Note: the PDK is modified. The flow below ran on ASAP7 with modified .lib files, in which the cells' delays, pin capacitances and power were randomly rescaled. The results are therefore not those of the original ASAP7. The other PDK files (.lef, .gds, wire RC) are unchanged.

### config.mk
export PLATFORM = asap7
export DESIGN_NAME = pwm_capture
export DESIGN_NICKNAME = d
export VERILOG_FILES = /design/src/rtl/pwm_pkg.sv /design/src/rtl/pwm_edge_sync.sv /design/src/rtl/pwm_capture.sv
export SDC_FILE = /design/constraint.sdc
export NUM_CORES = 1
export LEC_CHECK = 0
export BUFFER_PORTS_ARGS = -buffer_cell BUFx2_ASAP7_75t_R
export CORE_MARGIN = 0.75
export CORE_UTILIZATION = 25
export CORNER = TC
export CTS_CLUSTER_DIAMETER = 30
export DETAILED_ROUTE_END_ITERATION = 10
export PLACE_DENSITY = 0.51
export SYNTH_ARGS = -nofsm -noshare
export SYNTH_HDL_FRONTEND = slang
export SYNTH_SLANG_ARGS = --single-unit
export TC_NLDM_LIB_FILES = /design/modified/asap7sc7p5t_AO_RVT_TT_nldm_211120.lib /design/modified/asap7sc7p5t_INVBUF_RVT_TT_nldm_220122.lib /design/modified/asap7sc7p5t_OA_RVT_TT_nldm_211120.lib /design/modified/asap7sc7p5t_SIMPLE_RVT_TT_nldm_211120.lib /design/modified/asap7sc7p5t_SEQ_RVT_TT_nldm_220123.lib
### constraint.sdc
# times in ps, capacitances in fF
create_clock -name clk -period 300 [get_ports clk]
set_input_delay 45 -clock clk [delete_from_list [all_inputs] [get_ports clk]]
set_output_delay 45 -clock clk [all_outputs]
set_load 10 [all_outputs]
### src/rtl/pwm_pkg.sv
// Shared types and sizing helpers for the PWM duty-cycle decoder.
package pwm_pkg;

  typedef enum logic {
    IDLE    = 1'b0,
    MEASURE = 1'b1
  } state_t;

  localparam int unsigned DEFAULT_RES = 12;

  // Nominal PWM period in clk cycles for a given resolution.
  function automatic int unsigned nominal_period(input int unsigned res);
    return 32'd1 << res;
  endfunction

  // Cycles without a rising edge before the input is treated as constant.
  function automatic int unsigned timeout_count(input int unsigned res);
    return 32'd1 << (res + 1);
  endfunction

endpackage

### src/rtl/pwm_edge_sync.sv
// Synchronizes the asynchronous PWM input and flags its rising edges.
module pwm_edge_sync
  import pwm_pkg::*;
#(
  parameter int SYNC_STAGES = 2
) (
  input  logic clk,
  input  logic rst_n,
  input  logic pwm_in,
  output logic s,
  output logic rise
);

  logic [SYNC_STAGES-1:0] sync_q;
  logic                   s_d;

  // NOTE: sequential state uses non-blocking assignments with an async
  // active-low reset so every flop updates together on the clock edge.
  always_ff @(posedge clk or negedge rst_n) begin
    if (!rst_n) begin
      sync_q <= '0;
      s_d    <= 1'b0;
    end else begin
      sync_q <= {sync_q[SYNC_STAGES-2:0], pwm_in};
      s_d    <= sync_q[SYNC_STAGES-1];
    end
  end

  assign s    = sync_q[SYNC_STAGES-1];
  assign rise = s & ~s_d;

endmodule

### src/rtl/pwm_capture.sv
// Recovers the duty value of a PWM waveform by counting high cycles per period,
// with period checking and a timeout that reports constant-level inputs.
module pwm_capture
  import pwm_pkg::*;
#(
  parameter int nBitRes     = DEFAULT_RES,
  parameter int SYNC_STAGES = 2
) (
  input  logic               clk,
  input  logic               rst_n,
  input  logic               pwm_in,
  output logic [nBitRes-1:0] ubit_voltage,
  output logic               valid,
  output logic               period_err,
  output logic               locked
);

  localparam int PW = nBitRes + 2;
  localparam int HW = nBitRes + 1;
  localparam logic [PW-1:0] NOM_PERIOD = PW'(nominal_period(nBitRes));
  localparam logic [PW-1:0] TIMEOUT    = PW'(timeout_count(nBitRes));
  localparam logic [HW-1:0] DUTY_MAX   = HW'((1 << nBitRes) - 1);

  logic s;
  logic rise;

  pwm_edge_sync #(
    .SYNC_STAGES(SYNC_STAGES)
  ) u_edge_sync (
    .clk   (clk),
    .rst_n (rst_n),
    .pwm_in(pwm_in),
    .s     (s),
    .rise  (rise)
  );

  state_t              state, state_nxt;
  logic [PW-1:0]       per_cnt, per_nxt, per_inc;
  logic [HW-1:0]       hi_cnt, hi_nxt, hi_inc;
  logic [nBitRes-1:0]  ubit_nxt;
  logic                valid_nxt;
  logic                perr_nxt;
  logic                locked_nxt;
  logic                timeout;

  always_ff @(posedge clk or negedge rst_n) begin
    if (!rst_n) begin
      state        <= IDLE;
      per_cnt      <= '0;
      hi_cnt       <= '0;
      ubit_voltage <= '0;
      valid        <= 1'b0;
      period_err   <= 1'b0;
      locked       <= 1'b0;
    end else begin
      state        <= state_nxt;
      per_cnt      <= per_nxt;
      hi_cnt       <= hi_nxt;
      ubit_voltage <= ubit_nxt;
      valid        <= valid_nxt;
      period_err   <= perr_nxt;
      locked       <= locked_nxt;
    end
  end

  // Saturating increments: counters hold at all-ones instead of wrapping.
  assign per_inc = (per_cnt == '1) ? per_cnt : per_cnt + PW'(1);
  assign hi_inc  = (hi_cnt == '1) ? hi_cnt : hi_cnt + HW'(1);
  assign timeout = (per_cnt == TIMEOUT);

  // NOTE: every signal written here gets a default first, so no path can
  // leave a value unassigned and infer a latch.
  always_comb begin
    state_nxt  = state;
    per_nxt    = per_cnt;
    hi_nxt     = hi_cnt;
    ubit_nxt   = ubit_voltage;
    valid_nxt  = 1'b0;
    perr_nxt   = period_err;
    locked_nxt = locked;

    if (rise) begin
      // A rise always wins over a coincident timeout.
      per_nxt   = PW'(1);
      hi_nxt    = HW'(1);
      state_nxt = MEASURE;
      if (state == MEASURE) begin
        ubit_nxt   = (hi_cnt > DUTY_MAX) ? '1 : hi_cnt[nBitRes-1:0];
        perr_nxt   = (per_cnt != NOM_PERIOD);
        locked_nxt = (per_cnt == NOM_PERIOD);
        valid_nxt  = 1'b1;
      end
    end else if (timeout) begin
      ubit_nxt   = s ? '1 : '0;
      valid_nxt  = 1'b1;
      perr_nxt   = 1'b0;
      locked_nxt = 1'b0;
      per_nxt    = PW'(1);
      state_nxt  = IDLE;
    end else begin
      per_nxt = per_inc;
      if (state == MEASURE && s) begin
        hi_nxt = hi_inc;
      end
    end
  end

endmodule
### asap7_excerpts/config.mk
# Excerpt of asap7/config.mk
# The design's config.mk overrides what is set with ?=.
export DONT_USE_CELLS          = *x1p*_ASAP7* *xp*_ASAP7*
export DONT_USE_CELLS          += SDF* ICG*
export MIN_ROUTING_LAYER       ?= M2
export MIN_CLK_ROUTING_LAYER   ?= M4
export MAX_ROUTING_LAYER       ?= M7
### asap7_excerpts/tech.lef
# Excerpt of asap7/lef/asap7_tech_1x_201209.lef
LAYER M2
  TYPE ROUTING ;
  DIRECTION HORIZONTAL ;
  WIDTH 0.018 ;
  PITCH 0.045 0.036 ;
END M2
LAYER M3
  TYPE ROUTING ;
  DIRECTION VERTICAL ;
  PITCH 0.036 ;
  WIDTH 0.018 ;
END M3
LAYER M4
  TYPE ROUTING ;
  DIRECTION HORIZONTAL ;
  PITCH 0.048 ;
  WIDTH 0.024 ;
END M4
LAYER M5
  TYPE ROUTING ;
  DIRECTION VERTICAL ;
  PITCH 0.048 ;
  WIDTH 0.024 ;
END M5
LAYER M6
  TYPE ROUTING ;
  DIRECTION HORIZONTAL ;
  PITCH 0.064 ;
  WIDTH 0.032 ;
END M6
LAYER M7
  TYPE ROUTING ;
  DIRECTION VERTICAL ;
  PITCH 0.064 ;
  WIDTH 0.032 ;
  TYPE ROUTING ;
  DIRECTION VERTICAL ;
END M7
# Excerpt of asap7/lef/asap7sc7p5t_28_R_1x_220121a.lef
SITE asap7sc7p5t
  CLASS CORE ;
  SIZE 0.054 BY 0.270 ;
END asap7sc7p5t
### asap7_excerpts/setRC.tcl
# Excerpt of asap7/setRC.tcl
# Resistance in kohm and capacitance in fF, per um of wire. Final timing uses extracted values instead.
set_layer_rc -layer M2 -resistance 4.62311E-02 -capacitance 1.84542E-01
set_layer_rc -layer M3 -resistance 3.63251E-02 -capacitance 1.53955E-01
set_layer_rc -layer M4 -resistance 2.03083E-02 -capacitance 1.89434E-01
set_layer_rc -layer M5 -resistance 1.93005E-02 -capacitance 1.71593E-01
set_layer_rc -layer M6 -resistance 1.18619E-02 -capacitance 1.76146E-01
set_layer_rc -layer M7 -resistance 1.25311E-02 -capacitance 1.47030E-01
set_wire_rc -signal -resistance 3.23151E-02 -capacitance 1.73323E-01
set_wire_rc -clock -resistance 5.13971E-02 -capacitance 1.44549E-01
### asap7_excerpts/modified/cells.lib
/* Modified .lib (not the original ASAP7 values) */
/* Excerpt of the modified library that the flow read. Cells: for some kinds of gate, the type with
   the most instances after synthesis (run 1). Some cells of the worst setup path after synthesis
   (run 1) are included. Delay tables are given for some arcs of that path, cut to the rows and
   columns near its slews and loads. The other tables are samples, cut to their first index points.
   All files have the units and conditions of the first. Other cells, attributes and tables are
   omitted. */
/* /design/modified/asap7sc7p5t_AO_RVT_TT_nldm_211120.lib (modified) */
library (asap7sc7p5t_AO_RVT_TT_nldm_211120) {
  delay_model : table_lookup;
  capacitive_load_unit (1,ff);
  leakage_power_unit : "1pW";
  time_unit : "1ps";
  voltage_unit : "1V";
  input_threshold_pct_fall : 50;
  input_threshold_pct_rise : 50;
  nom_voltage : 0.7;
  output_threshold_pct_fall : 50;
  output_threshold_pct_rise : 50;
  slew_lower_threshold_pct_fall : 10;
  slew_lower_threshold_pct_rise : 10;
  slew_upper_threshold_pct_fall : 90;
  slew_upper_threshold_pct_rise : 90;
  lu_table_template (delay_template_7x7_x1) {
    variable_1 : input_net_transition;
    variable_2 : total_output_net_capacitance;
  }
  power_lut_template (power_template_7x7_x1) {
    variable_1 : input_transition_time;
    variable_2 : total_output_net_capacitance;
  }
  cell (AO21x1_ASAP7_75t_R) {
    area : 0.08748;
    leakage_power () {
      value : 109.2;
    }
    pin (Y) {
      direction : output;
      function : "(A1 * A2) + (B)";
      max_capacitance : 46.08;
      timing () {
        related_pin : "A1";
        timing_sense : positive_unate;
        timing_type : combinational;
        cell_rise (delay_template_7x7_x1) {
          index_1 ("5, 10, 20");
          index_2 ("0.72, 1.44, 2.88");
          values ( \
            "10.7702, 12.8842, 16.7254", \
            "11.4859, 13.5988, 17.4365", \
            "12.8004, 14.9156, 18.7611" \
          );
        }
      }
      internal_power () {
        related_pin : "B";
        when : "(!A1 * !A2)";
        rise_power (power_template_7x7_x1) {
          index_1 ("5, 10, 20");
          index_2 ("0.72, 1.44");
          values ( \
            "0.0737826, 0.076742", \
            "0.0707458, 0.073538", \
            "0.0677703, 0.0701236" \
          );
        }
      }
    }
    pin (A1) {
      direction : input;
      capacitance : 0.494862;
    }
    pin (A2) {
      direction : input;
      capacitance : 0.507318;
    }
    pin (B) {
      direction : input;
      capacitance : 0.507956;
    }
  }
}
/* /design/modified/asap7sc7p5t_INVBUF_RVT_TT_nldm_220122.lib (modified) */
library (asap7sc7p5t_INVBUF_RVT_TT_nldm_211120) {
  lu_table_template (delay_template_7x7_x1) {
    variable_1 : input_net_transition;
    variable_2 : total_output_net_capacitance;
  }
  cell (BUFx2_ASAP7_75t_R) {
    area : 0.0729;
    leakage_power () {
      value : 117.326;
    }
    pin (Y) {
      direction : output;
      function : "A";
      max_capacitance : 92.16;
    }
    pin (A) {
      direction : input;
      capacitance : 0.523593;
    }
  }
  cell (BUFx6f_ASAP7_75t_R) {
    area : 0.1458;
    pin (Y) {
      direction : output;
      function : "A";
      max_capacitance : 184.32;
      timing () {
        related_pin : "A";
        timing_sense : positive_unate;
        timing_type : combinational;
        cell_rise (delay_template_7x7_x1) {
          index_1 ("10, 20, 40");
          index_2 ("2.88, 5.76, 11.52");
          values ( \
            "17.4051, 19.9666, 24.4807", \
            "20.909, 23.4601, 27.9555", \
            "26.1929, 28.8221, 33.3669" \
          );
        }
      }
    }
    pin (A) {
      direction : input;
      capacitance : 1.17881;
    }
  }
  cell (INVx1_ASAP7_75t_R) {
    area : 0.04374;
    leakage_power () {
      value : 58.321;
    }
    pin (Y) {
      direction : output;
      function : "!A";
      max_capacitance : 46.08;
      timing () {
        related_pin : "A";
        timing_sense : negative_unate;
        timing_type : combinational;
        cell_rise (delay_template_7x7_x1) {
          index_1 ("5, 10");
          index_2 ("0.72, 1.44, 2.88");
          values ( \
            "6.35458, 9.05395, 14.3295", \
            "8.00341, 10.6866, 15.9279" \
          );
        }
      }
    }
    pin (A) {
      direction : input;
      capacitance : 0.719116;
    }
  }
}
/* /design/modified/asap7sc7p5t_OA_RVT_TT_nldm_211120.lib (modified) */
library (asap7sc7p5t_OA_RVT_TT_nldm_211120) {
  lu_table_template (delay_template_7x7_x1) {
    variable_1 : input_net_transition;
    variable_2 : total_output_net_capacitance;
  }
  cell (OAI21x1_ASAP7_75t_R) {
    area : 0.11664;
    leakage_power () {
      value : 145.688;
    }
    pin (Y) {
      direction : output;
      function : "(!A1 * !A2) + (!B)";
      max_capacitance : 46.08;
      timing () {
        related_pin : "A1";
        timing_sense : negative_unate;
        timing_type : combinational;
        cell_rise (delay_template_7x7_x1) {
          index_1 ("5, 10, 20");
          index_2 ("0.72, 1.44");
          values ( \
            "10.5382, 13.445", \
            "12.0856, 15.0215", \
            "15.2951, 18.3835" \
          );
        }
      }
    }
    pin (A1) {
      direction : input;
      capacitance : 1.42387;
    }
    pin (A2) {
      direction : input;
      capacitance : 1.2192;
    }
    pin (B) {
      direction : input;
      capacitance : 1.60088;
    }
  }
}
/* /design/modified/asap7sc7p5t_SIMPLE_RVT_TT_nldm_211120.lib (modified) */
library (asap7sc7p5t_SIMPLE_RVT_TT_nldm_211120) {
  lu_table_template (delay_template_7x7_x1) {
    variable_1 : input_net_transition;
    variable_2 : total_output_net_capacitance;
  }
  power_lut_template (power_template_7x7_x1) {
    variable_1 : input_transition_time;
    variable_2 : total_output_net_capacitance;
  }
  cell (AND3x1_ASAP7_75t_R) {
    area : 0.08748;
    leakage_power () {
      value : 107.813;
    }
    pin (Y) {
      direction : output;
      function : "(A * B * C)";
      max_capacitance : 46.08;
      timing () {
        related_pin : "A";
        timing_sense : positive_unate;
        timing_type : combinational;
        cell_rise (delay_template_7x7_x1) {
          index_1 ("5, 10, 20");
          index_2 ("0.72, 1.44");
          values ( \
            "17.9606, 21.0622", \
            "19.0232, 22.1635", \
            "21.3734, 24.4235" \
          );
        }
      }
      internal_power () {
        related_pin : "C";
        rise_power (power_template_7x7_x1) {
          index_1 ("5, 10");
          index_2 ("0.72, 1.44, 2.88");
          values ( \
            "0.0663434, 0.0692374, 0.0723479", \
            "0.0641617, 0.0669231, 0.0700522" \
          );
        }
      }
    }
    pin (A) {
      direction : input;
      capacitance : 0.542575;
    }
    pin (B) {
      direction : input;
      capacitance : 0.508774;
    }
    pin (C) {
      direction : input;
      capacitance : 0.508107;
    }
  }
  cell (NAND2x1_ASAP7_75t_R) {
    area : 0.08748;
    leakage_power () {
      value : 88.4984;
    }
    pin (Y) {
      direction : output;
      function : "(!A) + (!B)";
      max_capacitance : 46.08;
      timing () {
        related_pin : "A";
        timing_sense : negative_unate;
        timing_type : combinational;
        cell_rise (delay_template_7x7_x1) {
          index_1 ("5, 10");
          index_2 ("0.72, 1.44");
          values ( \
            "12.1412, 15.6093", \
            "14.1482, 17.7302" \
          );
        }
      }
    }
    pin (A) {
      direction : input;
      capacitance : 0.970379;
    }
    pin (B) {
      direction : input;
      capacitance : 0.970524;
    }
  }
  cell (NOR2x1_ASAP7_75t_R) {
    area : 0.08748;
    leakage_power () {
      value : 64.009;
    }
    pin (Y) {
      direction : output;
      function : "(!A * !B)";
      max_capacitance : 46.08;
    }
    pin (A) {
      direction : input;
      capacitance : 1.14155;
    }
    pin (B) {
      direction : input;
      capacitance : 1.15959;
    }
  }
  cell (NOR3x2_ASAP7_75t_R) {
    area : 0.2916;
    pin (Y) {
      direction : output;
      function : "(!A * !B * !C)";
      max_capacitance : 92.16;
      timing () {
        related_pin : "C";
        timing_sense : negative_unate;
        timing_type : combinational;
        cell_rise (delay_template_7x7_x1) {
          index_1 ("10, 20, 40, 80");
          index_2 ("1.44, 2.88, 5.76");
          values ( \
            "11.6532, 14.1466, 19.054", \
            "13.5979, 16.1797, 21.1115", \
            "16.179, 19.1019, 24.5057", \
            "19.3874, 22.8938, 29.1738" \
          );
        }
      }
    }
    pin (A) {
      direction : input;
      capacitance : 3.03565;
    }
    pin (B) {
      direction : input;
      capacitance : 2.96872;
    }
    pin (C) {
      direction : input;
      capacitance : 2.7386;
    }
  }
  cell (OR2x6_ASAP7_75t_R) {
    area : 0.17496;
    pin (Y) {
      direction : output;
      function : "(A) + (B)";
      max_capacitance : 184.32;
      timing () {
        related_pin : "A";
        timing_sense : positive_unate;
        timing_type : combinational;
        cell_rise (delay_template_7x7_x1) {
          index_1 ("10, 20");
          index_2 ("2.88, 5.76, 11.52");
          values ( \
            "21.2789, 24.015, 28.6445", \
            "24.8782, 27.5898, 32.1795" \
          );
        }
      }
    }
    pin (A) {
      direction : input;
      capacitance : 0.935419;
    }
    pin (B) {
      direction : input;
      capacitance : 0.922686;
    }
  }
  cell (OR3x1_ASAP7_75t_R) {
    area : 0.08748;
    leakage_power () {
      value : 83.9685;
    }
    pin (Y) {
      direction : output;
      function : "(A) + (B) + (C)";
      max_capacitance : 46.08;
    }
    pin (A) {
      direction : input;
      capacitance : 0.544188;
    }
    pin (B) {
      direction : input;
      capacitance : 0.508817;
    }
    pin (C) {
      direction : input;
      capacitance : 0.50908;
    }
  }
  cell (OR3x2_ASAP7_75t_R) {
    area : 0.10206;
    pin (Y) {
      direction : output;
      function : "(A) + (B) + (C)";
      max_capacitance : 92.16;
      timing () {
        related_pin : "C";
        timing_sense : positive_unate;
        timing_type : combinational;
        cell_fall (delay_template_7x7_x1) {
          index_1 ("10, 20, 40");
          index_2 ("2.88, 5.76, 11.52, 23.04");
          values ( \
            "41.1289, 47.8567, 59.1471, 79.3038", \
            "43.1957, 49.9575, 61.2378, 81.4004", \
            "47.1541, 53.8999, 65.1205, 85.2889" \
          );
        }
      }
    }
    pin (A) {
      direction : input;
      capacitance : 0.544143;
    }
    pin (B) {
      direction : input;
      capacitance : 0.507023;
    }
    pin (C) {
      direction : input;
      capacitance : 0.534032;
    }
  }
  cell (OR4x1_ASAP7_75t_R) {
    area : 0.10206;
    pin (Y) {
      direction : output;
      function : "(A) + (B) + (C) + (D)";
      max_capacitance : 46.08;
      timing () {
        related_pin : "A";
        timing_sense : positive_unate;
        timing_type : combinational;
        cell_fall (delay_template_7x7_x1) {
          index_1 ("20, 40");
          index_2 ("1.44, 2.88");
          values ( \
            "39.7324, 46.4485", \
            "45.5501, 52.2137" \
          );
        }
      }
    }
    pin (A) {
      direction : input;
      capacitance : 0.548481;
    }
    pin (B) {
      direction : input;
      capacitance : 0.507707;
    }
    pin (C) {
      direction : input;
      capacitance : 0.503955;
    }
    pin (D) {
      direction : input;
      capacitance : 0.521853;
    }
  }
  cell (TIEHIx1_ASAP7_75t_R) {
    area : 0.04374;
    leakage_power () {
      value : 1.19249;
    }
    pin (H) {
      direction : output;
      function : "1";
    }
  }
  cell (XOR2x2_ASAP7_75t_R) {
    area : 0.16038;
    leakage_power () {
      value : 311.084;
    }
    pin (Y) {
      direction : output;
      function : "(A * !B) + (!A * B)";
      max_capacitance : 92.16;
      timing () {
        related_pin : "A";
        timing_sense : positive_unate;
        timing_type : combinational;
        when : "!B";
        cell_rise (delay_template_7x7_x1) {
          index_1 ("5, 10, 20");
          index_2 ("1.44, 2.88");
          values ( \
            "21.7255, 25.41", \
            "22.8632, 26.5452", \
            "24.9727, 28.6376" \
          );
        }
      }
    }
    pin (A) {
      direction : input;
      capacitance : 0.976087;
    }
    pin (B) {
      direction : input;
      capacitance : 1.03035;
    }
  }
}
/* /design/modified/asap7sc7p5t_SEQ_RVT_TT_nldm_220123.lib (modified) */
library (asap7sc7p5t_SEQ_RVT_TT_nldm_220123) {
  lu_table_template (delay_template_7x7) {
    variable_1 : input_net_transition;
    variable_2 : total_output_net_capacitance;
  }
  power_lut_template (passive_power_template_7x1) {
    variable_1 : input_transition_time;
  }
  cell (DFFASRHQNx1_ASAP7_75t_R) {
    area : 0.37908;
    leakage_power () {
      value : 294.326;
    }
    pin (QN) {
      direction : output;
      function : "IQN";
      max_capacitance : 46.08;
      timing () {
        related_pin : "CLK";
        timing_sense : non_unate;
        timing_type : rising_edge;
        cell_fall (delay_template_7x7) {
          index_1 ("5, 10, 20");
          index_2 ("2.88, 5.76");
          values ( \
            "53.1007, 63.7098", \
            "54.4669, 65.0759", \
            "57.1219, 67.7328" \
          );
        }
      }
    }
    pin (CLK) {
      direction : input;
      capacitance : 0.532334;
      internal_power () {
        when : "(!D * !RESETN * !SETN * !QN)";
        rise_power (passive_power_template_7x1) {
          index_1 ("5, 10, 20");
          values ( \
            "0.19492, 0.192799, 0.189236" \
          );
        }
      }
    }
    pin (D) {
      direction : input;
      capacitance : 0.645931;
    }
    pin (RESETN) {
      direction : input;
      capacitance : 0.850758;
    }
    pin (SETN) {
      direction : input;
      capacitance : 1.24137;
    }
    ff (IQN,IQNN) {
      clear : "!SETN";
      clocked_on : "CLK";
      next_state : "!D";
      preset : "!RESETN";
    }
  }
}
# results with the modified .lib
Yosys cells after proc, flatten, opt, wreduce, memory -nomap -nowiden
Cells that the tools add are included.
{ "totals": {"wordCells": 49, "in_bits": 3, "regBits": 46} }
{ "classes": {"addsub": 2, "reduce_logical": 5, "n_mux": 21, "n_eq_ne": 9, "bitwise_logic": 2, "magnitude_cmp": 1} }
{ "op_table": {"columns": ["op", "count"], "rows": [
  ["$mux 12", 5],
  ["$mux 13", 4],
  ["$mux 14", 3],
  ["$eq 14x14->1 const B", 2],
  ["$add 14x1->14 const B", 1],
  ["$eq 14x13->1 const B", 1],
  ["$ne 14x13->1 const B", 1],
  ["$add 13x1->13 const B", 1],
  ["$eq 13x13->1 const B", 1],
  ["$gt 13x12->1 const B", 1],
  ["$mux 1", 9],
  ["$ne 2x2->1 const B", 2],
  ["$reduce_bool 2->1", 2],
  ["$ne 3x3->1 const B", 1],
  ["$reduce_and 3->1", 1],
  ["$ne 2x1->1 const B", 1],
  ["$reduce_and 2->1", 1],
  ["$and 1x1->1", 1],
  ["$logic_and 1x1->1", 1],
  ["$not 1->1", 1]
]} }

Logic depth before layout (Yosys ltp)
Gate-level depths: netlist (run 1).
{ "depth": {"depth_word": 5, "depth_mapped": 8, "mapped_depth_nobuf": 5} }

Modules after synthesis
Synthesis (run 1) repeated with hierarchy kept, for this count alone.
{ "hier_totals": {"hier_cells": 238, "hier_area_um2": 35.152} }
{ "by_module_without_submodules": {"columns": ["module", "seq_area_each_um2", "cells_per_inst", "area_each_um2", "instances"], "rows": [
  ["pwm_capture", 16.300, 231, 33.709, 1],
  ["pwm_edge_sync", 1.137, 7, 1.443, 1]
]} }

Worst setup path before layout (run 1)
No wires, ideal clock.
{ "synth_timing": {"path_kind": "register to register", "startpoint": "register per_cnt[0]", "endpoint": "register per_cnt[6]", "path_slack_ps": 10.5, "required_ps": 285.3, "setup_time_ps": 14.7, "synth_period_minus_slack_ps": 289.5, "arrival_time_ps": 274.8, "path_stages_with_launch": 7, "cell_sequence": "DFFASRHQNx1 > OR4x1 > OR4x1 > OR3x2 > NOR3x2 > BUFx6f > OR2x6"} }
{ "synth_between": {"elab_chain_cells": 4, "elab_cells_between_ends": 7, "classes_between": "add/sub: 1; eq/ne: 3; mux: 3"} }
{ "synth_lines": {"columns": ["item", "line_no", "rtl"], "rows": [
  ["start, declared", "pwm_capture.sv:38", "logic [PW-1:0] per_cnt, per_nxt, per_inc;"],
  ["start signal, assigned", "pwm_capture.sv:57", "per_cnt <= per_nxt;"],
  ["$add 14x1->14", "pwm_capture.sv:67", "assign per_inc = (per_cnt == '1) ? per_cnt : per_cnt + PW'(1);"],
  ["$mux 14", "pwm_capture.sv:67", null],
  ["$mux 14", "pwm_capture.sv:93", "end else if (timeout) begin"],
  ["$mux 14", "pwm_capture.sv:82", "if (rise) begin"]
]} }
Several ways; a longest one is shown, not always the timed one. The select of a mux whose other input is x is not followed.
A chain may end at the register's enable or synchronous reset.

Worst setup path in the final report (run 1)
{ "layout_timing": {"startpoint": "register per_cnt[3]", "endpoint": "register per_cnt[11]"} }
The elaborated chain is that of the path after synthesis.

Cells and area after synthesis (run 1), for the excerpt's cell types
{ "synth_cell_usage": {"columns": ["cell", "count", "area_um2"], "rows": [
  ["DFFASRHQNx1", 46, 17.438],
  ["INVx1", 31, 1.356],
  ["AO21x1", 30, 2.624],
  ["AND3x1", 21, 1.837],
  ["NAND2x1", 15, 1.312],
  ["OR3x1", 10, 0.875],
  ["BUFx2", 10, 0.729],
  ["OAI21x1", 9, 1.050],
  ["XOR2x2", 7, 1.123],
  ["OR4x1", 6, 0.612],
  ["NOR2x1", 6, 0.525],
  ["BUFx6f", 4, 0.583],
  ["OR2x6", 3, 0.525],
  ["NOR3x2", 1, 0.292],
  ["OR3x2", 1, 0.102],
  ["TIEHIx1", 1, 0.044],
  ["types not in the excerpt (13)", 36, 4.287],
  ["all cells", 237, 35.313]
]} }

Cell delays on the worst setup path before layout (run 1)
No wires, ideal clock.
{ "synth_path_start": {"path_kind": "register to register", "launch_clock_arrival_ps": 0.0} }
{ "synth_arcs": {"columns": ["cell", "arc", "edge_in_out", "input_transition_ps", "load_fF", "cell_delay_ps"], "rows": [
  ["DFFASRHQNx1", "CLK->QN", "rise->fall", 0.0, 4.56, 57.9],
  ["OR4x1", "A->Y", "fall->fall", 38.6, 2.47, 49.9],
  ["OR4x1", "C->Y", "fall->fall", 26.8, 3.27, 53.6],
  ["OR3x2", "C->Y", "fall->fall", 32.0, 5.94, 52.7],
  ["NOR3x2", "C->Y", "fall->rise", 30.5, 2.13, 16.3],
  ["BUFx6f", "A->Y", "rise->rise", 19.3, 6.32, 23.7],
  ["OR2x6", "A->Y", "rise->rise", 14.5, 0.65, 20.8]
]} }
{ "synth_path_end": {"arrival_time_ps": 274.8, "required_ps": 285.3, "path_slack_ps": 10.5} }

# results with the modified .lib
==> flow_summary.json, run 1 <==
{
  "ctsResizeCount": 0,
  "drv_slew": 0,
  "ys.warnings.count": 1,
  "synth_area_sq_um": 35.3,
  "cap_viol_max_count": 0,
  "design_area_sq_um": 41.8,
  "layout-drive-gt1-share": 0.228,
  "p_per_area_mw_per_mm2": 7530,
  "netSwitchingPower_w": 0.000142,
  "synth_top_cell_by_area": "DFFASRHQNx1",
  "async_flop_share": 1.00,
  "viasPerCell": 5.98,
  "synth_area_leaders": "DFFASRHQNx1, AO21x1, AND3x1",
  "finalCritPeriodShare": 0.920,
  "setup_viol": 0,
  "max_slew_margin": 0.652,
  "cts_max_path_buffers": 2,
  "port_buffers": 17,
  "drt_wl_total_microns": 628,
  "grt_use_total": 0.0456,
  "yosysSeqAreaShare": 0.494,
  "syn_inst": 237,
  "path_class": "flip-flop to flip-flop",
  "leakage_nw": 27.6,
  "use_m3": 0.0941,
  "clock_skew_ps": 4.39,
  "avgSynthCellArea_sq_um": 0.149,
  "drtIter0Drc": 37,
  "critPathLaunchType": "flip-flop",
  "post-dp-hpwl_microns": 457,
  "cp-end-kind": "flip-flop",
  "cp-startpoint": "per_cnt[3]$_DFFE_PN0P_",
  "ys_top_cells_by_count": "DFFASRHQNx1, INVx1, AO21x1",
  "hold_viol_final": 0,
  "pwr-share-seq": 0.373,
  "vias": 2349,
  "pwr-share-clk": 0.310,
  "core_area_sq_um": 137,
  "rsz0062_at_grt": "no",
  "grt_busiest_layer": "M2",
  "p_comb_frac": 0.317,
  "ys.flop_type": "DFFASRHQNx1",
  "die_w_microns": 13.4,
  "p_int_w": 0.000172,
  "hold_buffers": 1,
  "io_pins": 18,
  "syn_to_final_growth_pct": 18.2,
  "grt_max_degree": 29,
  "clockRootBuffer": "BUFx4",
  "cts_tree": "built",
  "tightestPinTransition_ps": 111,
  "r2r_start": "per_cnt[3]$_DFFE_PN0P_",
  "timing.fmax_mhz": 3620,
  "antenna_cells": 0,
  "synth_seq_cells": 46,
  "drt_pass1_iterations": 2,
  "use_m2": 0.0994,
  "drc": 0,
  "reg2reg_depth": 5,
  "synth_cell_types": 29,
  "die_area_sq_um": 179,
  "cts_buffers": 5,
  "fin_crit_ps": 276,
  "initial_core_util": 0.257,
  "cts_setup_buffers": 0,
  "status": "complete, no violations",
  "post-synth-top-count-cell": "DFFASRHQNx1",
  "power.total_w": 0.000315,
  "crit_required_ps": 350,
  "cts_num_sinks": 46,
  "reg2reg_setup_slack_ps": 24,
  "endpoint": "per_cnt[11]$_DFFE_PN0P_",
  "fin_ws_ps": 24.1,
  "path_clk_slew_ps": 30,
  "place_congestion": 0.505,
  "avgRoutedWirePerCell_microns": 1.60,
  "hold_path_class": "primary input to async pin",
  "grt_overflow": 0,
  "ir_drop_mv": 2.54,
  "grt_pass1_wl_microns": 1040,
  "clk_latency_ps": 63,
  "nNetsFinal": 309,
  "arrival_ps": 326,
  "rr_endpoint": "per_cnt[11]$_DFFE_PN0P_",
  "worstPathMaxFanout": 12,
  "dp_slack_ps": 28.1,
  "m4_usage": 0.0123,
  "nFillCells": 651,
  "grt_pass1_vias": 2253,
  "swShare": 0.453,
  "finalSetupTns_ps": 0,
  "die_y_microns": 13.4,
  "htreeDepth": 2,
  "synth_top_area_frac": 0.494,
  "dpl_cell_area_sq_um": 40.8,
  "placementRows": 43,
  "drtAntennaViolNets": 0
}
## critical path: stages (launching register included)
cell         delay (ps)
DFFASRHQNx1          57
OR4x1                52
OR4x1                45
OR3x2                51
NOR3x2               28
OR2x6                30
## cells by family after synthesis
logic type / after synthesis / share of synthesized area
AO/OA/AOI/OAI: 53 / 0.157
flip-flops: 46 / 0.494
XOR/XNOR: 7 / 0.0318
AND/OR/NAND/NOR: 84 / 0.238
buffers and inverters: 46 / 0.0780
other: 1 / 0.00124
## layout make-up
cell class | count | area [sq um] | area share
tie cells | 46 | 2.01 | 0.0482
clock inverters | 1 | 0.0729 | 0.00175
clock buffers | 7 | 0.714 | 0.0171
flip-flops and latches | 46 | 17.4 | 0.418
inverters | 31 | 1.36 | 0.0325
well taps | 86 | 2.51 | 0.0601
repair buffers | 32 | 2.58 | 0.0618
multi-input cells | 144 | 15.1 | 0.361
## power by group through the flow
stage	combinational (W)	sequential (W)	clock, W
detailed placement	0.0000996	0.000120	0
global route	0.000105	0.000118	0.000105
finish	0.0000996	0.000117	0.0000975
CTS	0.000100	0.000117	0.000100
floorplan	0.0000741	0.000123	0
global placement	0.0000992	0.000120	0
## through the flow
stage	hold WS (ps)	cells	util
3_3_place_gp	38.4	383	0.297
4_1_cts	0.608	392	0.304
2_1_floorplan	28.3	282	-
5_1_grt	2.41	393	0.304
6_report	2.70	393	0.304
3_5_place_dp	38.5	383	0.297
## cell usage in the layout, fill, tap and decap left out, drive strengths merged
cell type	n
DFFASRHQN	46
OAI21	9
AO211	1
AO21	30
INV	32
AND3	21
BUF	39
NAND2	15
XOR2	7
OR2	9
NOR2	6
NOR3	5
AND5	3
OA21	4
AND2	2
AO32	3
TIEHI	46
OR5	2
AOI211	1
OR3	11
OA211	4
OR4	6
AO31	1
AND4	4
## state kept, by name, summed over array words and instances (netlist names)
register	cells
ubit_voltage	12
u_edge_sync.sync_q	2
valid	1
state	1
locked	1
hi_cnt	13
u_edge_sync.s_d	1
period_err	1
per_cnt	14
## routing by layer
metal / wire length (microns) / share of wire
M2: 262 / 0.42
M7: 0 / 0
M5: 15 / 0.024
M6: 0 / 0
M3: 320 / 0.51
M4: 29 / 0.046
## how the worst min path moves through the flow
stage          slack (ps)  depth (start not counted)                       startpoint                              end
2_1_floorplan          28                          0                            rst_n            hi_cnt[0]$_DFFE_PN0P_
3_3_place_gp           38                          1  u_edge_sync.sync_q[0]$_DFF_PN0_  u_edge_sync.sync_q[1]$_DFF_PN0_
3_5_place_dp           39                          1  u_edge_sync.sync_q[0]$_DFF_PN0_  u_edge_sync.sync_q[1]$_DFF_PN0_
4_1_cts               0.6                          2                           pwm_in  u_edge_sync.sync_q[0]$_DFF_PN0_
5_1_grt                 2                          1                            rst_n           per_cnt[0]$_DFFE_PN0P_
6_report                3                          1                            rst_n           per_cnt[0]$_DFFE_PN0P_
No activity file was read; power rests on OpenSTA's default activity.
==> inputs of run 2 (changes only) <==
ABC_AREA = 1   (was not set)
CTS_BUF_LIST = BUFx4_ASAP7_75t_R   (was not set)
# results with the modified .lib
==> flow_summary.json, run 2 <==
{
  "cpPeakStageDelay_ps": 62,
  "port_buffers": 17,
  "die_area_sq_um": 210,
  "fin_crit_ps": 251,
  "hold_viol_final": 0,
  "leakage_nw": 32.3,
  "avgRoutedWirePerCell_microns": 1.48,
  "grt_pass1_vias": 2469,
  "clock_skew_ps": 4.60,
  "cp-end-kind": "flip-flop",
  "avgSynthCellArea_sq_um": 0.133,
  "placementRows": 47,
  "yosysSeqAreaShare": 0.412,
  "drt_wl_total_microns": 703,
  "seq_area_sq_um": 17.4,
  "pwr-share-seq": 0.363,
  "viasPerCell": 5.63,
  "cap_viol_max_count": 0,
  "r2r_start": "hi_cnt[1]$_DFFE_PN0P_",
  "status": "complete, no violations",
  "vias": 2669,
  "crit_required_ps": 349,
  "ys.warnings.count": 1,
  "grt_overflow": 0,
  "finalCritPeriodShare": 0.837,
  "power.total_w": 0.000334,
  "tightestPinTransition_ps": 119,
  "io_pins": 18,
  "grt_pass1_wl_microns": 1180,
  "path_clk_slew_ps": 32,
  "p_comb_frac": 0.355,
  "nFillCells": 788,
  "syn_inst": 318,
  "grt_max_degree": 27,
  "clk_latency_ps": 63,
  "nNetsFinal": 382,
  "clockRootBuffer": "BUFx4",
  "finalSetupTns_ps": 0,
  "p_per_area_mw_per_mm2": 7000,
  "p_int_w": 0.000168,
  "cts_max_path_buffers": 2,
  "antenna_cells": 0,
  "arrival_ps": 300,
  "final_common_cell": "INVx1",
  "drv_slew": 0,
  "layout-drive-gt1-share": 0.221,
  "async_flop_share": 1.00,
  "ys.flop_type": "DFFASRHQNx1",
  "hold_path_class": "primary input to async pin",
  "drtIter0Drc": 52,
  "setup_viol": 0,
  "cts_setup_buffers": 0,
  "synth_cell_types": 29,
  "critPathTopFamily": "simple AND/OR/NAND/NOR gates",
  "hold_slack_ps": 1.40,
  "reg_top3": "per_cnt: 14 flops, hi_cnt: 13 flops, ubit_voltage: 12 flops",
  "synth_seq_cells": 46,
  "die_y_microns": 14.5,
  "rsz0062_at_grt": "no",
  "timing.fmax_mhz": 3980,
  "syn_to_final_growth_pct": 12.9,
  "worstPathMaxFanout": 12,
  "cts_num_sinks": 46,
  "post-synth-top-count-cell": "INVx1",
  "ir_drop_mv": 1.77,
  "netSwitchingPower_w": 0.000167,
  "drt_pass1_iterations": 3,
  "post-dp-hpwl_microns": 551,
  "regMostFlops": "per_cnt",
  "path_cells": "NOR2x1, AND2x2, AND4x2, INVx3, AOI21x1, INVx1, AOI21x1",
  "largest_reg_flops": 14,
  "rr_endpoint": "hi_cnt[8]$_DFFE_PN0P_",
  "max_slew_margin": 0.629,
  "reg2reg_depth": 7,
  "ys_top_cells_by_count": "INVx1, DFFASRHQNx1, AO21x1",
  "pwr-share-clk": 0.282,
  "drtAntennaViolNets": 0,
  "drc": 0,
  "place_congestion": 0.526,
  "cts_buffers": 5,
  "path_class": "flip-flop to flip-flop",
  "cts_tree": "built",
  "synth_area_sq_um": 42.3,
  "layout_common_cells": "INVx1, DFFASRHQNx1, TIEHIx1",
  "synth_top_area_frac": 0.412,
  "cp_num_buf_inv": 2,
  "timing.critical_path.mode_cell": "AOI21x1",
  "initial_core_util": 0.257,
  "die_w_microns": 14.5,
  "swShare": 0.499,
  "reg2reg_setup_slack_ps": 49,
  "multi_input_area_sq_um": 19.9,
  "synth_area_leaders": "DFFASRHQNx1, AO21x1, INVx1",
  "htreeDepth": 2,
  "synth_top_cell_by_area": "DFFASRHQNx1",
  "worst_path_max_delay_cell": "DFFASRHQNx1",
  "grt_use_total": 0.0435,
  "core_area_sq_um": 164,
  "critPathLaunchType": "flip-flop"
}
[run 2: changes by cell type in the layout (fill, tap and decap cells not counted), moves of 9 or more]
cell	delta
NAND2x1	-9
AND2x2	+16
AOI21x1	+20
AND3x1	+9
INVx1	+32
NOR2x1	+18
OR3x1	-10
OA21x2	+10
[run 2: layout make-up]
type                    instances  share of cell area
multi-input cells             189               0.416
flip-flops and latches         46               0.365
inverters                      67              0.0647
well taps                      94              0.0574
tie cells                      46              0.0421
repair buffers                 24              0.0394
clock buffers                   5              0.0107
clock inverters                 3             0.00427
[run 2: metal layers]
metal,routed length (microns),part of all wire,global-route usage
M2,312,0.44,0.103
M3,334,0.48,0.0843
M4,42,0.060,0.0123
M5,13,0.018,0.0127
M6,0,0,0
M7,0,0,0
[run 2: worst max path at each step]
stage / startpoint / end / slack (ps) / depth (start not counted)
2_1_floorplan: per_cnt[5]$_DFFE_PN0P_ / hi_cnt[0]$_DFFE_PN0P_ / 85 / 9
3_3_place_gp: hi_cnt[1]$_DFFE_PN0P_ / hi_cnt[9]$_DFFE_PN0P_ / 61 / 7
3_5_place_dp: hi_cnt[1]$_DFFE_PN0P_ / hi_cnt[8]$_DFFE_PN0P_ / 57 / 7
4_1_cts: hi_cnt[1]$_DFFE_PN0P_ / hi_cnt[8]$_DFFE_PN0P_ / 51 / 7
5_1_grt: hi_cnt[1]$_DFFE_PN0P_ / hi_cnt[8]$_DFFE_PN0P_ / 41 / 7
6_report: hi_cnt[1]$_DFFE_PN0P_ / hi_cnt[8]$_DFFE_PN0P_ / 49 / 7
[run 2: worst reg2reg max path: stages, from the launching register on]
cell and delay [ps]:
DFFASRHQNx1 62, NOR2x1 18, AND2x2 32, AND4x2 57, INVx3 24, AOI21x1 18, INVx1 16, AOI21x1 8
[run 2: kinds of logic (layout without fill, tap and decap cells)]
kind of cell,Yosys count,count (layout),synth area share
simple gates,91,91,0.208
compound gates,90,90,0.232
buf+inv,82,99,0.117
flops,46,46,0.412
xor+xnor,8,8,0.0303
other cells,1,46,0.00103
[run 2: power by group through the flow]
stage / Sequential (W) / Clock (W) / Combinational, W
finish: 0.000121 / 0.0000944 / 0.000119
detailed placement: 0.000125 / 0 / 0.000119
CTS: 0.000122 / 0.0000983 / 0.000120
global placement: 0.000125 / 0 / 0.000119
floorplan: 0.000123 / 0 / 0.000104
global route: 0.000123 / 0.000103 / 0.000125
[run 2: per-stage QoR]
step | util | setup slack (ps) | std cells | cell area, sq um
after CTS | 0.290 | 51.1 | 474 | 47.8
final | 0.290 | 48.8 | 474 | 47.8
after global placement | 0.285 | 60.8 | 464 | 46.9
after global routing | 0.290 | 41.1 | 474 | 47.8
after floorplan | - | 84.7 | 363 | 44.3
after detailed placement | 0.285 | 56.9 | 464 | 46.9
[run 2: timing repair]
action / CTS / global route
hold buffers: 2 / 0
endpoints found under the hold margin: 1 / 0
gates resized for setup: 0 / 0
==> inputs of run 3 (changes only) <==
clock period = 240 ps   (was 300 ps; I/O delays follow)
# results with the modified .lib
==> flow_summary.json, run 3 (synthesized netlist as in run 2, its figures left out) <==
{
  "grt_pass1_wl_microns": 1250,
  "cp-end-kind": "flip-flop",
  "syn_to_final_growth_pct": 14.6,
  "drc": 0,
  "fin_ws_ps": 19.9,
  "status": "complete, no violations",
  "grt_max_degree": 47,
  "htreeDepth": 2,
  "cap_viol_max_count": 0,
  "critPathTopFamily": "flip-flops",
  "max_slew_margin": 0.671,
  "tightestPinTransition_ps": 105,
  "io_pins": 18,
  "die_w_microns": 14.5,
  "dpl_cell_area_sq_um": 47.5,
  "reg_top3": "per_cnt: 14 flops, hi_cnt: 13 flops, ubit_voltage: 12 flops",
  "drtIter0Drc": 26,
  "drtAntennaViolNets": 0,
  "place_congestion": 0.519,
  "worstPathMaxFanout": 12,
  "cts_num_sinks": 46,
  "avgRoutedWirePerCell_microns": 1.56,
  "path_cells": "NAND2x2, NOR2x1, AND2x2, AO21x2, INVx8, AOI21x1, INVx1, AOI21x1",
  "arrival_ps": 271,
  "hold_path_class": "primary input to flip-flop",
  "core_area_sq_um": 164,
  "p_per_area_mw_per_mm2": 8830,
  "crit_required_ps": 291,
  "critPathLaunchType": "flip-flop",
  "ir_drop_mv": 2.52,
  "timing.fmax_mhz": 4540,
  "timing.critical_path.mode_cell": "AOI21x1",
  "finalSetupTns_ps": 0,
  "leakage_nw": 33.5,
  "reg2reg_setup_slack_ps": 20,
  "hold_viol_final": 0,
  "worst_path_max_delay_cell": "DFFASRHQNx1",
  "p_int_w": 0.000212,
  "initial_core_util": 0.257,
  "final_common_cell": "INVx1",
  "p_comb_frac": 0.351,
  "cts_setup_buffers": 0,
  "drv_slew": 0,
  "grt_pass1_vias": 2523,
  "fin_util": 0.295,
  "netSwitchingPower_w": 0.000216,
  "port_buffers": 17,
  "cts_tree": "built",
  "nNetsFinal": 390,
  "post-dp-hpwl_microns": 546,
  "dp_slack_ps": 23.3,
  "ctsResizeCount": 0,
  "cpPeakStageDelay_ps": 69,
  "cts_max_path_buffers": 2,
  "cp_num_buf_inv": 2,
  "drt_pass1_iterations": 2,
  "drt_wl_total_microns": 750,
  "rsz0062_at_grt": "no",
  "clockRootBuffer": "BUFx4",
  "nFillCells": 786,
  "die_area_sq_um": 210,
  "path_clk_slew_ps": 31,
  "viasPerCell": 5.71,
  "largest_reg_flops": 14,
  "design_area_sq_um": 48.5,
  "vias": 2753,
  "antenna_cells": 0,
  "cts_buffers": 5,
  "layout-drive-gt1-share": 0.237,
  "clk_latency_ps": 64,
  "hold_buffers": 3,
  "pwr-share-seq": 0.357,
  "clock_skew_ps": 4.21,
  "grt_use_total": 0.0466,
  "placementRows": 47,
  "hold_slack_ps": 10.3,
  "finalCritPeriodShare": 0.917,
  "fin_crit_ps": 220,
  "die_y_microns": 14.5,
  "pwr-share-clk": 0.292,
  "regMostFlops": "per_cnt",
  "setup_viol": 0,
  "grt_overflow": 0,
  "swShare": 0.505,
  "path_class": "flip-flop to flip-flop",
  "layout_common_cells": "INVx1, DFFASRHQNx1, TIEHIx1"
}
-- run 3: worst min-delay path: stages --
cell and delay, ps:
BUFx2 16, BUFx2 18, BUFx2 19
-- run 3: layout make-up --
class | count | area, sq um | area share
tie | 46 | 2.01 | 0.0415
sequential | 46 | 17.4 | 0.360
multi-input combinational | 189 | 19.9 | 0.410
clock inverter | 3 | 0.248 | 0.00511
timing repair buffer | 32 | 2.57 | 0.0529
inverter | 67 | 3.09 | 0.0637
clock buffer | 5 | 0.510 | 0.0105
tap | 94 | 2.74 | 0.0565
-- run 3: worst paths after layout --
check | startpoint | to | cells past startpoint
setup / recovery | per_cnt[5]$_DFFE_PN0P_ | hi_cnt[9]$_DFFE_PN0P_ | 8
hold / removal | pwm_in | u_edge_sync.sync_q[0]$_DFF_PN0_ | 3
setup reg to reg | per_cnt[5]$_DFFE_PN0P_ | hi_cnt[9]$_DFFE_PN0P_ | 8
hold reg to reg | u_edge_sync.sync_q[0]$_DFF_PN0_ | u_edge_sync.sync_q[1]$_DFF_PN0_ | 1
max in group asynchronous | rst_n | ubit_voltage[7]$_DFFE_PN0P_ | 3
min in group asynchronous | rst_n | per_cnt[11]$_DFFE_PN0P_ | 3
-- run 3: metal layers --
layer  wire [microns]  vias up  global-route usage
M1                  -     1107                   -
M3                360       77              0.0896
M5                 14        0              0.0135
M6                  0        0                   0
M4                 32       11              0.0121
M7                  0        -                   0
M2                343     1558               0.112
-- run 3: metrics by stage --
stage	total power [W]	std cells
after floorplan	0.000284	363
after global placement	0.000306	471
after detailed placement	0.000307	471
after CTS	0.000434	482
after global routing	0.000450	482
final	0.000428	482
-- run 3: power by group through the flow --
stage                     Sequential [W]  Combinational (W)  Clock, W
after floorplan                 0.000154           0.000130         0
after global placement          0.000156           0.000150         0
after detailed placement        0.000157           0.000150         0
after CTS                       0.000153           0.000151  0.000130
after global routing            0.000154           0.000159  0.000136
final                           0.000153           0.000150  0.000125
